--- config.mk ---
export PLATFORM = asap7
export DESIGN_NAME = rv_fetch_buffer
export DESIGN_NICKNAME = d
export VERILOG_FILES = /design/src/rtl/rv_fetch_buffer_pkg.sv /design/src/rtl/rv_sync_fifo.sv /design/src/rtl/rv_fetch_buffer.sv
export SDC_FILE = /design/constraint.sdc
export NUM_CORES = 1
export LEC_CHECK = 0
export BUFFER_PORTS_ARGS = -buffer_cell BUFx2_ASAP7_75t_R
export CAP_MARGIN = 20
export CORE_MARGIN = 1.2
export CORE_UTILIZATION = 55
export CORNER = BC
export CTS_CLUSTER_DIAMETER = 40
export DETAILED_ROUTE_END_ITERATION = 8
export GPL_ROUTABILITY_DRIVEN = 0
export GPL_TIMING_DRIVEN = 0
export HOLD_SLACK_MARGIN = 12.0
export PLACE_DENSITY = 0.8
export SKIP_LAST_GASP = 1
export SYNTH_ARGS = -nofsm -noshare
export SYNTH_HDL_FRONTEND = slang
export SYNTH_HIERARCHICAL = 1
export SYNTH_MINIMUM_KEEP_SIZE = 0
export SYNTH_SLANG_ARGS = --single-unit
export TNS_END_PERCENT = 30
--- constraint.sdc ---
# times in ps, capacitances in fF
create_clock -name clk_i -period 640 [get_ports clk_i]
set_input_delay 64 -clock clk_i [delete_from_list [all_inputs] [get_ports clk_i]]
set_output_delay 64 -clock clk_i [all_outputs]
set_load 5 [all_outputs]
--- src/rtl/rv_fetch_buffer_pkg.sv ---
// rtl/rv_fetch_buffer_pkg.sv - shared constants for the fetch stage
package rv_fetch_buffer_pkg;

   // addi x0, x0, 0: the bubble decode sees whenever the queue is empty
   localparam logic [31:0] NOP_INSTR = 32'h0000_0013;

endpackage

--- src/rtl/rv_sync_fifo.sv ---
// rtl/rv_sync_fifo.sv - DEPTH x WIDTH synchronous FIFO with flush, no bypass
module rv_sync_fifo #(
   parameter int DEPTH = 4,
   parameter int WIDTH = 64
) (
   input  logic                         clk_i,
   input  logic                         resetn_i,
   input  logic                         flush,
   input  logic                         push,
   input  logic [WIDTH-1:0]             wdata,
   input  logic                         pop,
   output logic [WIDTH-1:0]             rdata,
   output logic [$clog2(DEPTH+1)-1:0]   count,
   output logic                         empty,
   output logic                         full
);
   localparam int PW = $clog2(DEPTH);
   localparam int CW = $clog2(DEPTH+1);

   logic [WIDTH-1:0] mem [DEPTH];
   logic [PW-1:0]    wr_ptr;
   logic [PW-1:0]    rd_ptr;
   logic             do_push;
   logic             do_pop;

   assign empty   = (count == '0);
   assign full    = (count == CW'(DEPTH));
   assign do_pop  = pop && !empty;
   // a push into a full FIFO is accepted only when the head leaves the same cycle
   assign do_push = push && (!full || do_pop);
   assign rdata   = mem[rd_ptr];

   always_ff @(posedge clk_i or negedge resetn_i) begin
      if (!resetn_i) begin
         wr_ptr <= '0;
         rd_ptr <= '0;
         count  <= '0;
      end else if (flush) begin
         wr_ptr <= '0;
         rd_ptr <= '0;
         count  <= '0;
      end else begin
         if (do_push) wr_ptr <= wr_ptr + PW'(1);
         if (do_pop)  rd_ptr <= rd_ptr + PW'(1);
         count <= count + CW'(do_push) - CW'(do_pop);
      end
   end

   always_ff @(posedge clk_i) begin
      if (do_push && !flush) mem[wr_ptr] <= wdata;
   end

endmodule

--- src/rtl/rv_fetch_buffer.sv ---
// rtl/rv_fetch_buffer.sv - credit-based instruction prefetch queue in front of decode
module rv_fetch_buffer
   import rv_fetch_buffer_pkg::*;
#(
   parameter int              XLEN     = 32,
   parameter int              DEPTH    = 4,
   parameter logic [XLEN-1:0] RESET_PC = '0
) (
   input  logic            clk_i,
   input  logic            resetn_i,
   input  logic            redirect_i,
   input  logic [XLEN-1:0] redirect_pc_i,
   output logic            imem_req_o,
   output logic [XLEN-1:0] imem_add_o,
   input  logic            imem_gnt_i,
   input  logic            imem_rvalid_i,
   input  logic [31:0]     imem_data_i,
   output logic            inst_valid_o,
   output logic [31:0]     inst_o,
   output logic [XLEN-1:0] inst_pc_o,
   input  logic            inst_ready_i
);
   localparam int CW = $clog2(DEPTH+1);

   typedef struct packed {
      logic [31:0]     inst;
      logic [XLEN-1:0] pc;
   } fetch_entry_t;

   logic [XLEN-1:0] fetch_pc;
   logic [XLEN-1:0] resp_pc;
   logic [XLEN-1:0] target_pc;
   logic [CW-1:0]   count;
   logic [CW-1:0]   inflight;
   logic [CW-1:0]   discard;
   logic [CW:0]     credit_used;
   logic            fifo_empty;
   logic            fifo_full;
   logic            grant;
   logic            drop;
   logic            push;
   logic            pop;
   fetch_entry_t    head;
   fetch_entry_t    push_entry;

   assign target_pc   = redirect_pc_i & ~XLEN'(3);
   assign credit_used = {1'b0, count} + {1'b0, inflight};

   // Outstanding requests reserve a queue slot, so a response always has room.
   assign imem_req_o  = resetn_i && !redirect_i && !fifo_full
                        && (credit_used < (CW+1)'(DEPTH));
   assign imem_add_o  = fetch_pc;
   assign grant       = imem_req_o && imem_gnt_i;

   assign drop        = imem_rvalid_i && (discard != '0);
   assign push        = imem_rvalid_i && !drop && !redirect_i;
   assign pop         = inst_valid_o && inst_ready_i && !redirect_i;
   assign push_entry  = '{inst: imem_data_i, pc: resp_pc};

   rv_sync_fifo #(
      .DEPTH (DEPTH),
      .WIDTH ($bits(fetch_entry_t))
   ) u_queue (
      .clk_i    (clk_i),
      .resetn_i (resetn_i),
      .flush    (redirect_i),
      .push     (push),
      .wdata    (push_entry),
      .pop      (pop),
      .rdata    (head),
      .count    (count),
      .empty    (fifo_empty),
      .full     (fifo_full)
   );

   always_ff @(posedge clk_i or negedge resetn_i) begin
      if (!resetn_i) begin
         fetch_pc <= RESET_PC;
         resp_pc  <= RESET_PC;
         inflight <= '0;
         discard  <= '0;
      end else if (redirect_i) begin
         // everything still outstanding belongs to the old path and must be dropped
         fetch_pc <= target_pc;
         resp_pc  <= target_pc;
         inflight <= inflight - CW'(imem_rvalid_i);
         discard  <= inflight - CW'(imem_rvalid_i);
      end else begin
         if (grant) fetch_pc <= fetch_pc + XLEN'(4);
         if (push)  resp_pc  <= resp_pc + XLEN'(4);
         if (drop)  discard  <= discard - CW'(1);
         inflight <= inflight + CW'(grant) - CW'(imem_rvalid_i);
      end
   end

   assign inst_valid_o = !fifo_empty;
   assign inst_o       = inst_valid_o ? head.inst : NOP_INSTR;
   assign inst_pc_o    = inst_valid_o ? head.pc : '0;

   a_credit: assert property (@(posedge clk_i) disable iff (!resetn_i)
      credit_used <= (CW+1)'(DEPTH));
   a_rvalid_orphan: assert property (@(posedge clk_i) disable iff (!resetn_i)
      imem_rvalid_i |-> (inflight != '0));

endmodule
# Word level (Yosys, flattened, before mapping)
# Memories as Yosys holds them, arrays and structs flattened.
# Index checks and enable logic that the tools add are counted.
# Widths: inputs -> output; s select.
op_classes:
  addsub: 11
  n_lt_le_gt_ge: 1
  n_eq_ne: 1
  n_mux: 16
  n_reduce_logical: 24
ops:
  columns: ["op", "count"]
  rows:
  - ["$mux 32", 6]
  - ["$add 32x3->32 const B", 2]
  - ["$logic_and 1x1->1", 12]
  - ["$mux 3", 4]
  - ["$reduce_bool 2->1", 5]
  - ["$sub 3x1->3", 3]
  - ["$mux 2", 4]
  - ["$add 3x1->3", 2]
  - ["$add 2x1->2 const B", 2]
  - ["$add 3x3->4", 1]
  - ["$logic_not 1->1", 4]
  - ["$lt 4x3->1 const B", 1]
  - ["$eq 3x3->1 const B", 1]
  - ["$logic_not 3->1", 1]
  - ["$reduce_bool 3->1", 1]
  - ["$sub 3x1->3 const B", 1]
  - ["$mux 1", 2]
  - ["$logic_or 1x1->1", 1]
totals:
  register_bits: 77
  ram_bits: 256
  inputBits: 70
  output_inout_bits: 98
  mem_count: 1
mem_list:
  columns: ["name", "depth", "word_bits", "read_ports", "rd_clocked_by_memory_dff", "write_ports", "line_no", "source"]
  rows:
  - ["u_queue.mem", 4, 64, 1, 0, 1, "rv_sync_fifo.sv:20", "logic [WIDTH-1:0] mem [DEPTH];"]

# Longest topological paths before layout
# Gate-level depths: netlist of the first run.
depth:
  depth_word: 10
  ltp_mapped: 11
  mapped_depth_nobuf: 9

# Modules after synthesis
# The synthesis of the first run kept the hierarchy.
modules_own_cells:
  columns: ["module", "n_inst", "cells_per_inst", "area_per_inst_um2", "seq_area_each_um2"]
  rows:
  - ["rv_sync_fifo", 1, 1525, 184.743, 77.303]
  - ["rv_fetch_buffer", 1, 561, 71.165, 25.019]

# Worst setup path before layout of the first run
# OpenSTA, ideal clock, no wires.
synth_path:
  kind: "flip-flop to flip-flop"
  from: "reg u_queue.count[1]"
  to: "reg inflight[2]"
  setup_ps: 14.7
  arrival_time_ps: 285.1
  t_required_ps: 625.3
  setup_slack_ps: 340.2
  path_stages_with_launch: 11
  path_buffers: 1
  path_cell_list: "DFFASRHQNx1 -> NAND2x1 -> NOR2x1 -> OR4x1 -> OR3x1 -> BUFx2 -> NAND2x1 -> AOI21x1 -> FAx1 -> XNOR2x2 -> XNOR2x2"
synth_between:
  elab_chain_cells: 8
  word_cells_on_any_way: 10
  classes_between: "3 x add/sub; 1 x order compare; 1 x eq/ne; 1 x mux; 4 x reduce/logical"
synth_lines:
  columns: ["element", "line_no", "source"]
  rows:
  - ["from (decl)", "rv_sync_fifo.sv:13", "output logic [$clog2(DEPTH+1)-1:0] count,"]
  - ["from (signal assigned)", "rv_sync_fifo.sv:45", "count <= count + CW'(do_push) - CW'(do_pop);"]
  - ["$eq 3x3->1", "rv_sync_fifo.sv:27", "assign full = (count == CW'(DEPTH));"]
  - ["net fifo_full", "rv_fetch_buffer.sv:38", "logic fifo_full;"]
  - ["$logic_not 1->1", "rv_fetch_buffer.sv:50", "assign imem_req_o = resetn_i && !redirect_i && !fifo_full"]
  - ["$logic_and 1x1->1", "rv_fetch_buffer.sv:50", null]
  - ["$logic_and 1x1->1", "rv_fetch_buffer.sv:51", "&& (credit_used < (CW+1)'(DEPTH));"]
  - ["$logic_and 1x1->1", "rv_fetch_buffer.sv:53", "assign grant = imem_req_o && imem_gnt_i;"]
  - ["$add 3x1->3", "rv_fetch_buffer.sv:92", "inflight <= inflight + CW'(grant) - CW'(imem_rvalid_i);"]
  - ["$sub 3x1->3", "rv_fetch_buffer.sv:92", null]
  - ["$mux 3", "rv_fetch_buffer.sv:82", "end else if (redirect_i) begin"]
  - ["to (signal assigned)", "rv_fetch_buffer.sv:86", "inflight <= inflight - CW'(imem_rvalid_i);"]
  - ["to (signal assigned)", "rv_fetch_buffer.sv:92", null]
  - ["to (decl)", "rv_fetch_buffer.sv:34", "logic [CW-1:0] inflight;"]
# The timed path passes the listed nets, and every way through them passes these cells.
# A chain may end at the register's enable or synchronous reset.

# Worst setup path in the final report of the first run
layout_path:
  from: "reg u_queue.count[1]"
  to: "out inst_pc_o[17]"
layout_between:
  elab_chain_cells: 2
layout_lines:
  columns: ["element", "line_no", "source"]
  rows:
  - ["$logic_not 3->1", "rv_sync_fifo.sv:26", "assign empty = (count == '0);"]
  - ["net fifo_empty", "rv_fetch_buffer.sv:37", "logic fifo_empty;"]
  - ["$mux 32", "rv_fetch_buffer.sv:98", "assign inst_pc_o = inst_valid_o ? head.pc : '0;"]
  - ["to (decl)", "rv_fetch_buffer.sv:20", "output logic [XLEN-1:0] inst_pc_o,"]
# The timed path passes the listed nets, and every way through them passes these cells.

==> results of run 1 <==
-- routing by layer --
layer / wire length [um] / share of wire [%] / global-route usage (%)
M4: 671 / 11 / 2.29
M2: 2170 / 36 / 28.1
M6: 0 / 0 / 0
M7: 0 / 0 / 0
M3: 2990 / 50 / 25.6
M5: 125 / 2.1 / 1.66
-- cell families after synthesis --
| kind of cell | after synthesis | share of synthesized area, % |
|---|---|---|
| compound gates | 642 | 25.7 |
| xor+xnor | 27 | 1.71 |
| fa+ha+maj | 2 | 0.160 |
| buf+inv | 505 | 11.9 |
| flops | 329 | 40.0 |
| other cells | 3 | 0.0513 |
| simple gates | 578 | 20.5 |
-- report_power, final --
part / internal (mW) / leakage [nW] / switching, mW / total, mW
clock: 0.293 / 6.86 / 0.280 / 0.573
combinational: 0.245 / 135 / 0.217 / 0.462
sequential: 0.912 / 47.7 / 0.0572 / 0.969
-- synth_stat cells (3+ instances only) --
| cell | instances | share of area (%) |
|---|---|---|
| NOR3x1 | 5 | 0.31 |
| NAND2x2 | 3 | 0.17 |
| OR5x1 | 13 | 0.59 |
| AOI21x1 | 69 | 3.1 |
| XNOR2x1 | 3 | 0.21 |
| BUFx2 | 98 | 2.8 |
| BUFx3 | 33 | 1.1 |
| AND3x1 | 200 | 6.8 |
| AND4x1 | 6 | 0.24 |
| AND5x1 | 7 | 0.32 |
| AO21x1 | 268 | 9.2 |
| NAND2x1 | 77 | 2.6 |
| OR2x2 | 23 | 0.79 |
| OR4x1 | 24 | 0.96 |
| AO32x1 | 8 | 0.36 |
| OA211x2 | 79 | 3.6 |
| OR3x2 | 3 | 0.12 |
| XOR2x2 | 3 | 0.19 |
| OAI21x1 | 12 | 0.55 |
| OR4x2 | 3 | 0.14 |
| OR3x1 | 37 | 1.3 |
| XNOR2x2 | 21 | 1.3 |
| BUFx6f | 25 | 1.4 |
| AO221x1 | 7 | 0.40 |
| AO22x1 | 7 | 0.36 |
| DFFASRHQNx1 | 73 | 11 |
| AO21x2 | 165 | 6.6 |
| AO31x2 | 4 | 0.36 |
| NOR2x1 | 88 | 3.0 |
| INVx1 | 340 | 5.8 |
| DFFHQNx1 | 256 | 29 |
| BUFx12f | 6 | 0.62 |
| AND2x2 | 84 | 2.9 |
| OA21x2 | 14 | 0.56 |
-- how the worst max path moves through the flow --
stage	from	to	slack (ps)	cells past startpoint
floorplan	u_queue/count[1]	inflight[2]	340	10
global placement	resetn_i	inflight[2]	212	10
detailed placement	resetn_i	inflight[2]	251	12
CTS	u_queue/count[1]	inst_pc_o[17]	273	6
global route	u_queue/count[2]	inst_pc_o[17]	262	6
finish	u_queue/count[1]	inst_pc_o[17]	272	6
-- layout by cell type (no fill, tap or decap), drive strengths merged, types with 40 or more instances in the layout --
| cell | synthesis | routed |
|---|---|---|
| BUF | 163 | 391 |
| NOR2 | 88 | 88 |
| AO21 | 433 | 433 |
| NAND2 | 80 | 80 |
| AOI21 | 69 | 69 |
| INV | 342 | 348 |
| TIEHI | 2 | 73 |
| OA211 | 79 | 79 |
| OR3 | 40 | 40 |
| AND3 | 200 | 200 |
| DFFHQN | 256 | 256 |
| DFFASRHQN | 73 | 73 |
| AND2 | 85 | 85 |
-- final cells by class --
type / instances / area share [%]
inverter: 342 / 5.23
buffer: 163 / 5.36
multi-input combinational: 1249 / 42.9
tap: 158 / 1.61
clock buffer: 25 / 2.29
timing repair buffer: 203 / 5.34
sequential: 329 / 35.7
clock inverter: 7 / 0.259
tie: 83 / 1.27
-- metrics by stage --
step / std cells / setup slack [ps] / hold slack, ps / instance area [sq um]
global route: 2559 / 262 / 12.2 / 287
floorplan: 2166 / 340 / 39.3 / 259
global placement: 2485 / 212 / 42.2 / 276
CTS: 2546 / 273 / 12.1 / 286
detailed placement: 2487 / 251 / 41.7 / 276
finish: 2559 / 272 / 13.7 / 287
-- worst max-delay path, stage by stage (launching register included) --
cell and delay, ps:
DFFASRHQNx1 66, AND3x1 24, BUFx2 22, INVx1 37, BUFx2 36, AND2x2 22, BUFx2 20
-- state kept, by name, indices dropped and copies added, names as in the netlist --
register,cells
u_queue/count,3
u_queue/wr_ptr,2
resp_pc,30
imem_add_o,30
discard,3
inflight,3
u_queue/rd_ptr,2
u_queue/mem,256
-- what timing repair did --
| item | in CTS | in global routing |
|---|---|---|
| resized for setup | 0 | 0 |
| setup buffers | 0 | 0 |
| hold buffers | 27 | 13 |
| hold endpoints to repair | 42 | 14 |
==> out/qor.txt, run 1 <==
Drt initial violations = 455
Post-Route WL = 5960 um
Die X = 24.0 um
Max-cap violation count = 0
Worst Hold Class = input pin to flip-flop
Worst slew margin = 74.5%
Die Ht = 24.0 um
# H-tree levels = 1
Layout fillers = 2401
Drt first pass iters = 4
First-pass GRT wire length = 9120 um
Pin count of the biggest net entering global routing = 36
Fin. Hold Viols = 0
Footprint of the multi-input gates = 123 sq um
Least-Margin Pin Slew = 81.5 ps
Initial core utilization = 55.8%
Slew Limit Fails = 0
CP max FO = 10
# setup viols final = 0
Core area = 458 sq um
Most used DFF post-synth = DFFHQNx1
Via/cell ratio = 7.53
Synthesis-to-layout area growth = 12.0%
Number of global-route vias before repair = 17400
Reg-to-reg endpoint = inflight[2]
Hpwl dp = 4420 um
GR Overflow Total = 0
TritonCTS clock tree = done
DIE AREA = 575 sq um
CP required = 576 ps
CTS buffer count = 18
DR vias = 19300
PortBufs = 161
Row count = 79
Final ANT Viol Nets = 0
Diodes inserted = 0
Unique masters post-synth = 50
Tot Pwr = 2.00 mW
Tcrit/Tclk final = 57.4%
Yosys warns = 33
Async S/R FF share, synth = 22.2%
Clock transition at path regs = 17 ps
Arr. time, crit path = 304 ps
Sequential-to-total area share from yosys stat = 40.0%
Finished Core Util = 62.5%
Post-Syn Instances = 2086
Post-layout minimum cycle time = 368 ps
Yosys reg bits = 329
Share of cells above drive strength 1 = 33.7%
Clock latency on the worst-skew pair = 69 ps
Drt drc = 0
RSZ-0062 raised after global routing = false
Sequential Area = 102 sq um
Crit Path Category = flip-flop to output port
Routed len/inst = 2.33 um
TNS Setup = 0 ps
Status = completed
GRT Util Overall = 11.9%
Worst R2R Setup Slack = 299 ps
Hold depth = 2
R2R depth = 10
Hold Startpoint = imem_data_i[14]
Hold EP = u_queue/mem[3][46]
Final #Nets = 2461
Fmax = 2720 MHz
Cell area after synthesis = 256 sq um
Peak supply drop = 0.00523 V
CTS Sinks = 329
Worst r2r src = u_queue/count[1]
Mapped Avg Cell Area = 0.123 sq um
Power Density = 6990 nW/um^2
I/O Pins = 168
Worst setup SP type = flip-flop
Max Root-Sink Buffers = 3
Root Driver = BUFx8
Setup Skew = 7.43 ps
Critical Path End Type = output port
Leak = 190 nW
(Power assumes the default switching activity.)
==> inputs of run 2 (changes only) <==
- clock period: 640 -> 380 ps (I/O delays scaled with it)
==> out/qor.txt, run 2 (synthesis gave the netlist of run 1 again) <==
Max-cap violation count = 0
PortBufs = 161
GRT Util Overall = 12.3%
Worst Hold Class = input pin to flip-flop
Final cell count without fillers = 2703
Synthesis-to-layout area growth = 16.1%
Worst slew margin = 74.2%
Hold buffers post-CTS = 181
DIE AREA = 575 sq um
First-pass GRT wire length = 9410 um
Max Root-Sink Buffers = 3
Drt initial violations = 482
Fmax = 2910 MHz
Row count = 79
# setup viols final = 0
Routed len/inst = 2.26 um
Leak = 198 nW
Share of cells above drive strength 1 = 37.5%
Reg with most FFs = u_queue/mem
Commonest non-fill, non-tap cell in the layout = BUFx2
Final ANT Viol Nets = 0
Resize count post-CTS = 0
Clock transition at path regs = 22 ps
Slew Limit Fails = 0
Die X = 24.0 um
Tcrit/Tclk final = 90.3%
Drt drc = 0
Core area = 458 sq um
Worst setup SP type = flip-flop
Initial core utilization = 55.8%
GR Overflow Total = 0
Hpwl dp = 4420 um
Status = completed
Final #Nets = 2605
CP required = 342 ps
Setup Skew = 8.30 ps
Crit Path Category = flip-flop to output port
Critical Path End Type = output port
Die Ht = 24.0 um
Commonest cells after routing, fill and taps aside = 446 x BUFx2, 340 x INVx1, 268 x AO21x1, 256 x DFFHQNx1, 200 x AND3x1
Post-layout minimum cycle time = 343 ps
Least-Margin Pin Slew = 82.6 ps
Layout fillers = 2345
TNS Setup = 0 ps
Placed cell count = 2487
Power Density = 11500 nW/um^2
CP max FO = 10
Fin. Hold Viols = 0
Drt first pass iters = 4
I/O Pins = 168
Footprint of the multi-input gates = 123 sq um
Pin count of the biggest net entering global routing = 36
Via/cell ratio = 7.42
CTS buffer count = 18
Largest register FFs = 256
Setup Fix Bufs, Post-CTS = 0
Number of global-route vias before repair = 18400
CTS Sinks = 329
Sequential Area = 102 sq um
Peak supply drop = 0.00804 V
Root Driver = BUFx8
Arr. time, crit path = 305 ps
# H-tree levels = 1
Post-Route WL = 6110 um
Diodes inserted = 0
DR vias = 20000
TritonCTS clock tree = done
RSZ-0062 raised after global routing = false
Clock latency on the worst-skew pair = 69 ps
[run 2: power by group]
part           total, mW  switching [mW]  leakage [nW]  internal [mW]
sequential          1.63          0.0967          47.7           1.54
combinational      0.807           0.373           144          0.433
clock              0.967           0.473          6.86          0.493
total               3.41           0.943           198           2.46
[run 2: layer usage]
metal	up-vias	wire length [um]	global-route usage, %
M1	7710	-	-
M2	10600	2170	28.5
M3	1569	3080	26.6
M4	143	721	2.24
M5	2	143	1.89
M6	0	0	0
M7	-	0	0
[run 2: final cells by class]
type / instances / area share [%]
multi-input cells: 1249 / 41.4
flip-flops and latches: 329 / 34.4
repair buffers: 347 / 8.68
plain buffers: 163 / 5.17
inverters: 342 / 5.05
clock buffers: 25 / 2.21
well taps: 158 / 1.55
tie cells: 83 / 1.22
clock inverters: 7 / 0.250
[run 2: worst max-delay path: stages (launching register included)]
cell and delay, ps:
DFFASRHQNx1 67, AND3x1 24, BUFx2 22, INVx1 37
BUFx2 36, AND2x2 22, BUFx2 20
[run 2: through the flow]
step	power (mW)	util (%)	worst slack [ps]	instance area, sq um	hold slack [ps]
after global placement	2.42	60.2	-21.6	276	42.2
after CTS	3.40	64.8	39.0	297	12.3
after global routing	3.48	64.8	28.0	297	12.6
after floorplan	2.31	-	80.2	259	21.1
final	3.41	64.8	36.8	297	14.0
after detailed placement	2.44	60.3	16.9	276	41.7
[run 2: path summary, 6_finish.rpt]
| kind | start | end | slack [ps] | cells past startpoint |
|---|---|---|---|---|
| min | redirect_pc_i[17] | imem_add_o[17] | 14 | 6 |
| min in group asynchronous | resetn_i | imem_add_o[2] | 16 | 5 |
| max reg2reg | u_queue/count[1] | inflight[2] | 38 | 10 |
| min reg2reg | resp_pc[29] | resp_pc[29] | 43 | 1 |
| max | u_queue/count[1] | inst_pc_o[17] | 37 | 6 |
| max in group asynchronous | resetn_i | resp_pc[29] | 306 | 7 |
==> inputs of run 3 (changes only) <==
- CELL_PAD_IN_SITES_DETAIL_PLACEMENT: not set -> 1
- CELL_PAD_IN_SITES_GLOBAL_PLACEMENT: not set -> 2
- CORE_UTILIZATION: 55 -> 39
- PLACE_DENSITY: 0.8 -> 0.85
==> out/qor.txt, run 3 (synthesis gave the netlist of run 1 again) <==
Status = completed
Placed cell areas = 278 sq um
Worst setup SP type = flip-flop
Clock latency on the worst-skew pair = 72 ps
Footprint of the multi-input gates = 123 sq um
DR vias = 20000
Worst Hold Class = input pin to flip-flop
Commonest cells after routing, fill and taps aside = 452 x BUFx2, 340 x INVx1, 268 x AO21x1, 256 x DFFHQNx1, 200 x AND3x1
Post-Route WL = 7080 um
I/O Pins = 168
Drt initial violations = 437
Power Density = 11800 nW/um^2
Arr. time, crit path = 404 ps
Final #Nets = 2614
First-pass GRT wire length = 10700 um
Routed len/inst = 2.54 um
Critical Path End Type = flip-flop
Slew Limit Fails = 0
Reg with most FFs = u_queue/mem
Pin count of the biggest net entering global routing = 39
PortBufs = 161
TritonCTS clock tree = done
# H-tree levels = 1
Number of global-route vias before repair = 19200
Finished Core Util = 46.5%
Resize count post-CTS = 0
Tcrit/Tclk final = 90.2%
Fin. Hold Viols = 0
Share of cells above drive strength 1 = 37.7%
Largest register FFs = 256
Setup Skew = 6.78 ps
Max Root-Sink Buffers = 3
Die X = 28.0 um
TNS Setup = 0 ps
Max-cap violation count = 0
Worst slew margin = 59.2%
Least-Margin Pin Slew = 131 ps
CTS Sinks = 329
RSZ-0062 raised after global routing = false
Final Cell Area = 301 sq um
Root Driver = BUFx8
CP required = 441 ps
Commonest non-fill, non-tap cell in the layout = BUFx2
Clock transition at path regs = 15 ps
Via/cell ratio = 7.18
Worst R2R Setup Slack = 37 ps
GRT Util Overall = 10.5%
Hpwl dp = 5070 um
Core area = 648 sq um
Crit Path Category = flip-flop to flip-flop
Initial core utilization = 39.5%
Final ANT Viol Nets = 0
Tot Pwr = 3.56 mW
Drt drc = 0
DIE AREA = 785 sq um
Layout fillers = 4475
Final hold slack = 15.1 ps
Peak supply drop = 0.00447 V
# setup viols final = 0
Post-layout minimum cycle time = 343 ps
Drt first pass iters = 4
Sequential Area = 102 sq um
Leak = 200 nW
CTS buffer count = 20
Diodes inserted = 0
CP max FO = 10
Die Ht = 28.0 um
Fmax = 2920 MHz
GR Overflow Total = 0
Row count = 94
Setup Fix Bufs, Post-CTS = 0
Synthesis-to-layout area growth = 17.7%
## run 3: cell types whose count changed in the layout (fill, tap and decap cells not counted), sizes merged
cell	previous run	this run
BUF	535	548
INV	348	344
## run 3: cell type report
class / count / area share [%]
multi-input combinational: 1249 / 40.9
sequential: 329 / 34.0
timing repair buffer: 354 / 8.65
buffer: 163 / 5.10
inverter: 342 / 4.98
clock buffer: 31 / 2.76
tap: 236 / 2.28
tie: 83 / 1.21
clock inverter: 3 / 0.174
## run 3: repair_timing
action                                 in CTS  in global routing
setup endpoints to repair                   0                  0
endpoints found under the hold margin     235                  4
hold buffers                              188                  4
## run 3: metrics by stage
stage | cells | setup slack, ps
2_1_floorplan | 2166 | 80.2
6_report | 2790 | 37.2
5_1_grt | 2790 | 24.8
3_5_place_dp | 2564 | -0.220
3_3_place_gp | 2563 | -30.0
4_1_cts | 2786 | 36.7
## run 3: layer usage
layer | routed length, um | vias to the layer above | GRT usage [%]
M1 | - | 7727 | -
M2 | 2820 | 11200 | 24.3
M3 | 3600 | 993 | 23.1
M4 | 575 | 104 | 2.17
M5 | 89 | 0 | 0.915
M6 | 0 | 0 | 0
M7 | 0 | - | 0
## run 3: critical path, cell delays in order, from the launching register on
cell	delay (ps)
DFFASRHQNx1	65
AND3x1	24
BUFx2	23
INVx1	36
AND3x1	28
OR2x2	20
OR2x2	19
BUFx12f	17
NAND2x2	27
BUFx2	33
OA21x2	21
BUFx2	12
## run 3: path summary, 6_finish.rpt
kind,start,to,cells after the start
setup / recovery,u_queue/count[1],u_queue/mem[0][36],11
max in group asynchronous,resetn_i,imem_add_o[30],5
min in group asynchronous,resetn_i,imem_add_o[18],5
hold reg to reg,resp_pc[29],resp_pc[29],1
setup reg to reg,u_queue/count[1],u_queue/mem[0][36],11
hold / removal,imem_data_i[15],u_queue/mem[0][47],4
## run 3: report_power, final
group | switching, mW | internal, mW | total [mW]
Sequential | 0.0961 | 1.54 | 1.63
Combinational | 0.376 | 0.435 | 0.811
Clock | 0.499 | 0.621 | 1.12
Total | 0.971 | 2.59 | 3.56
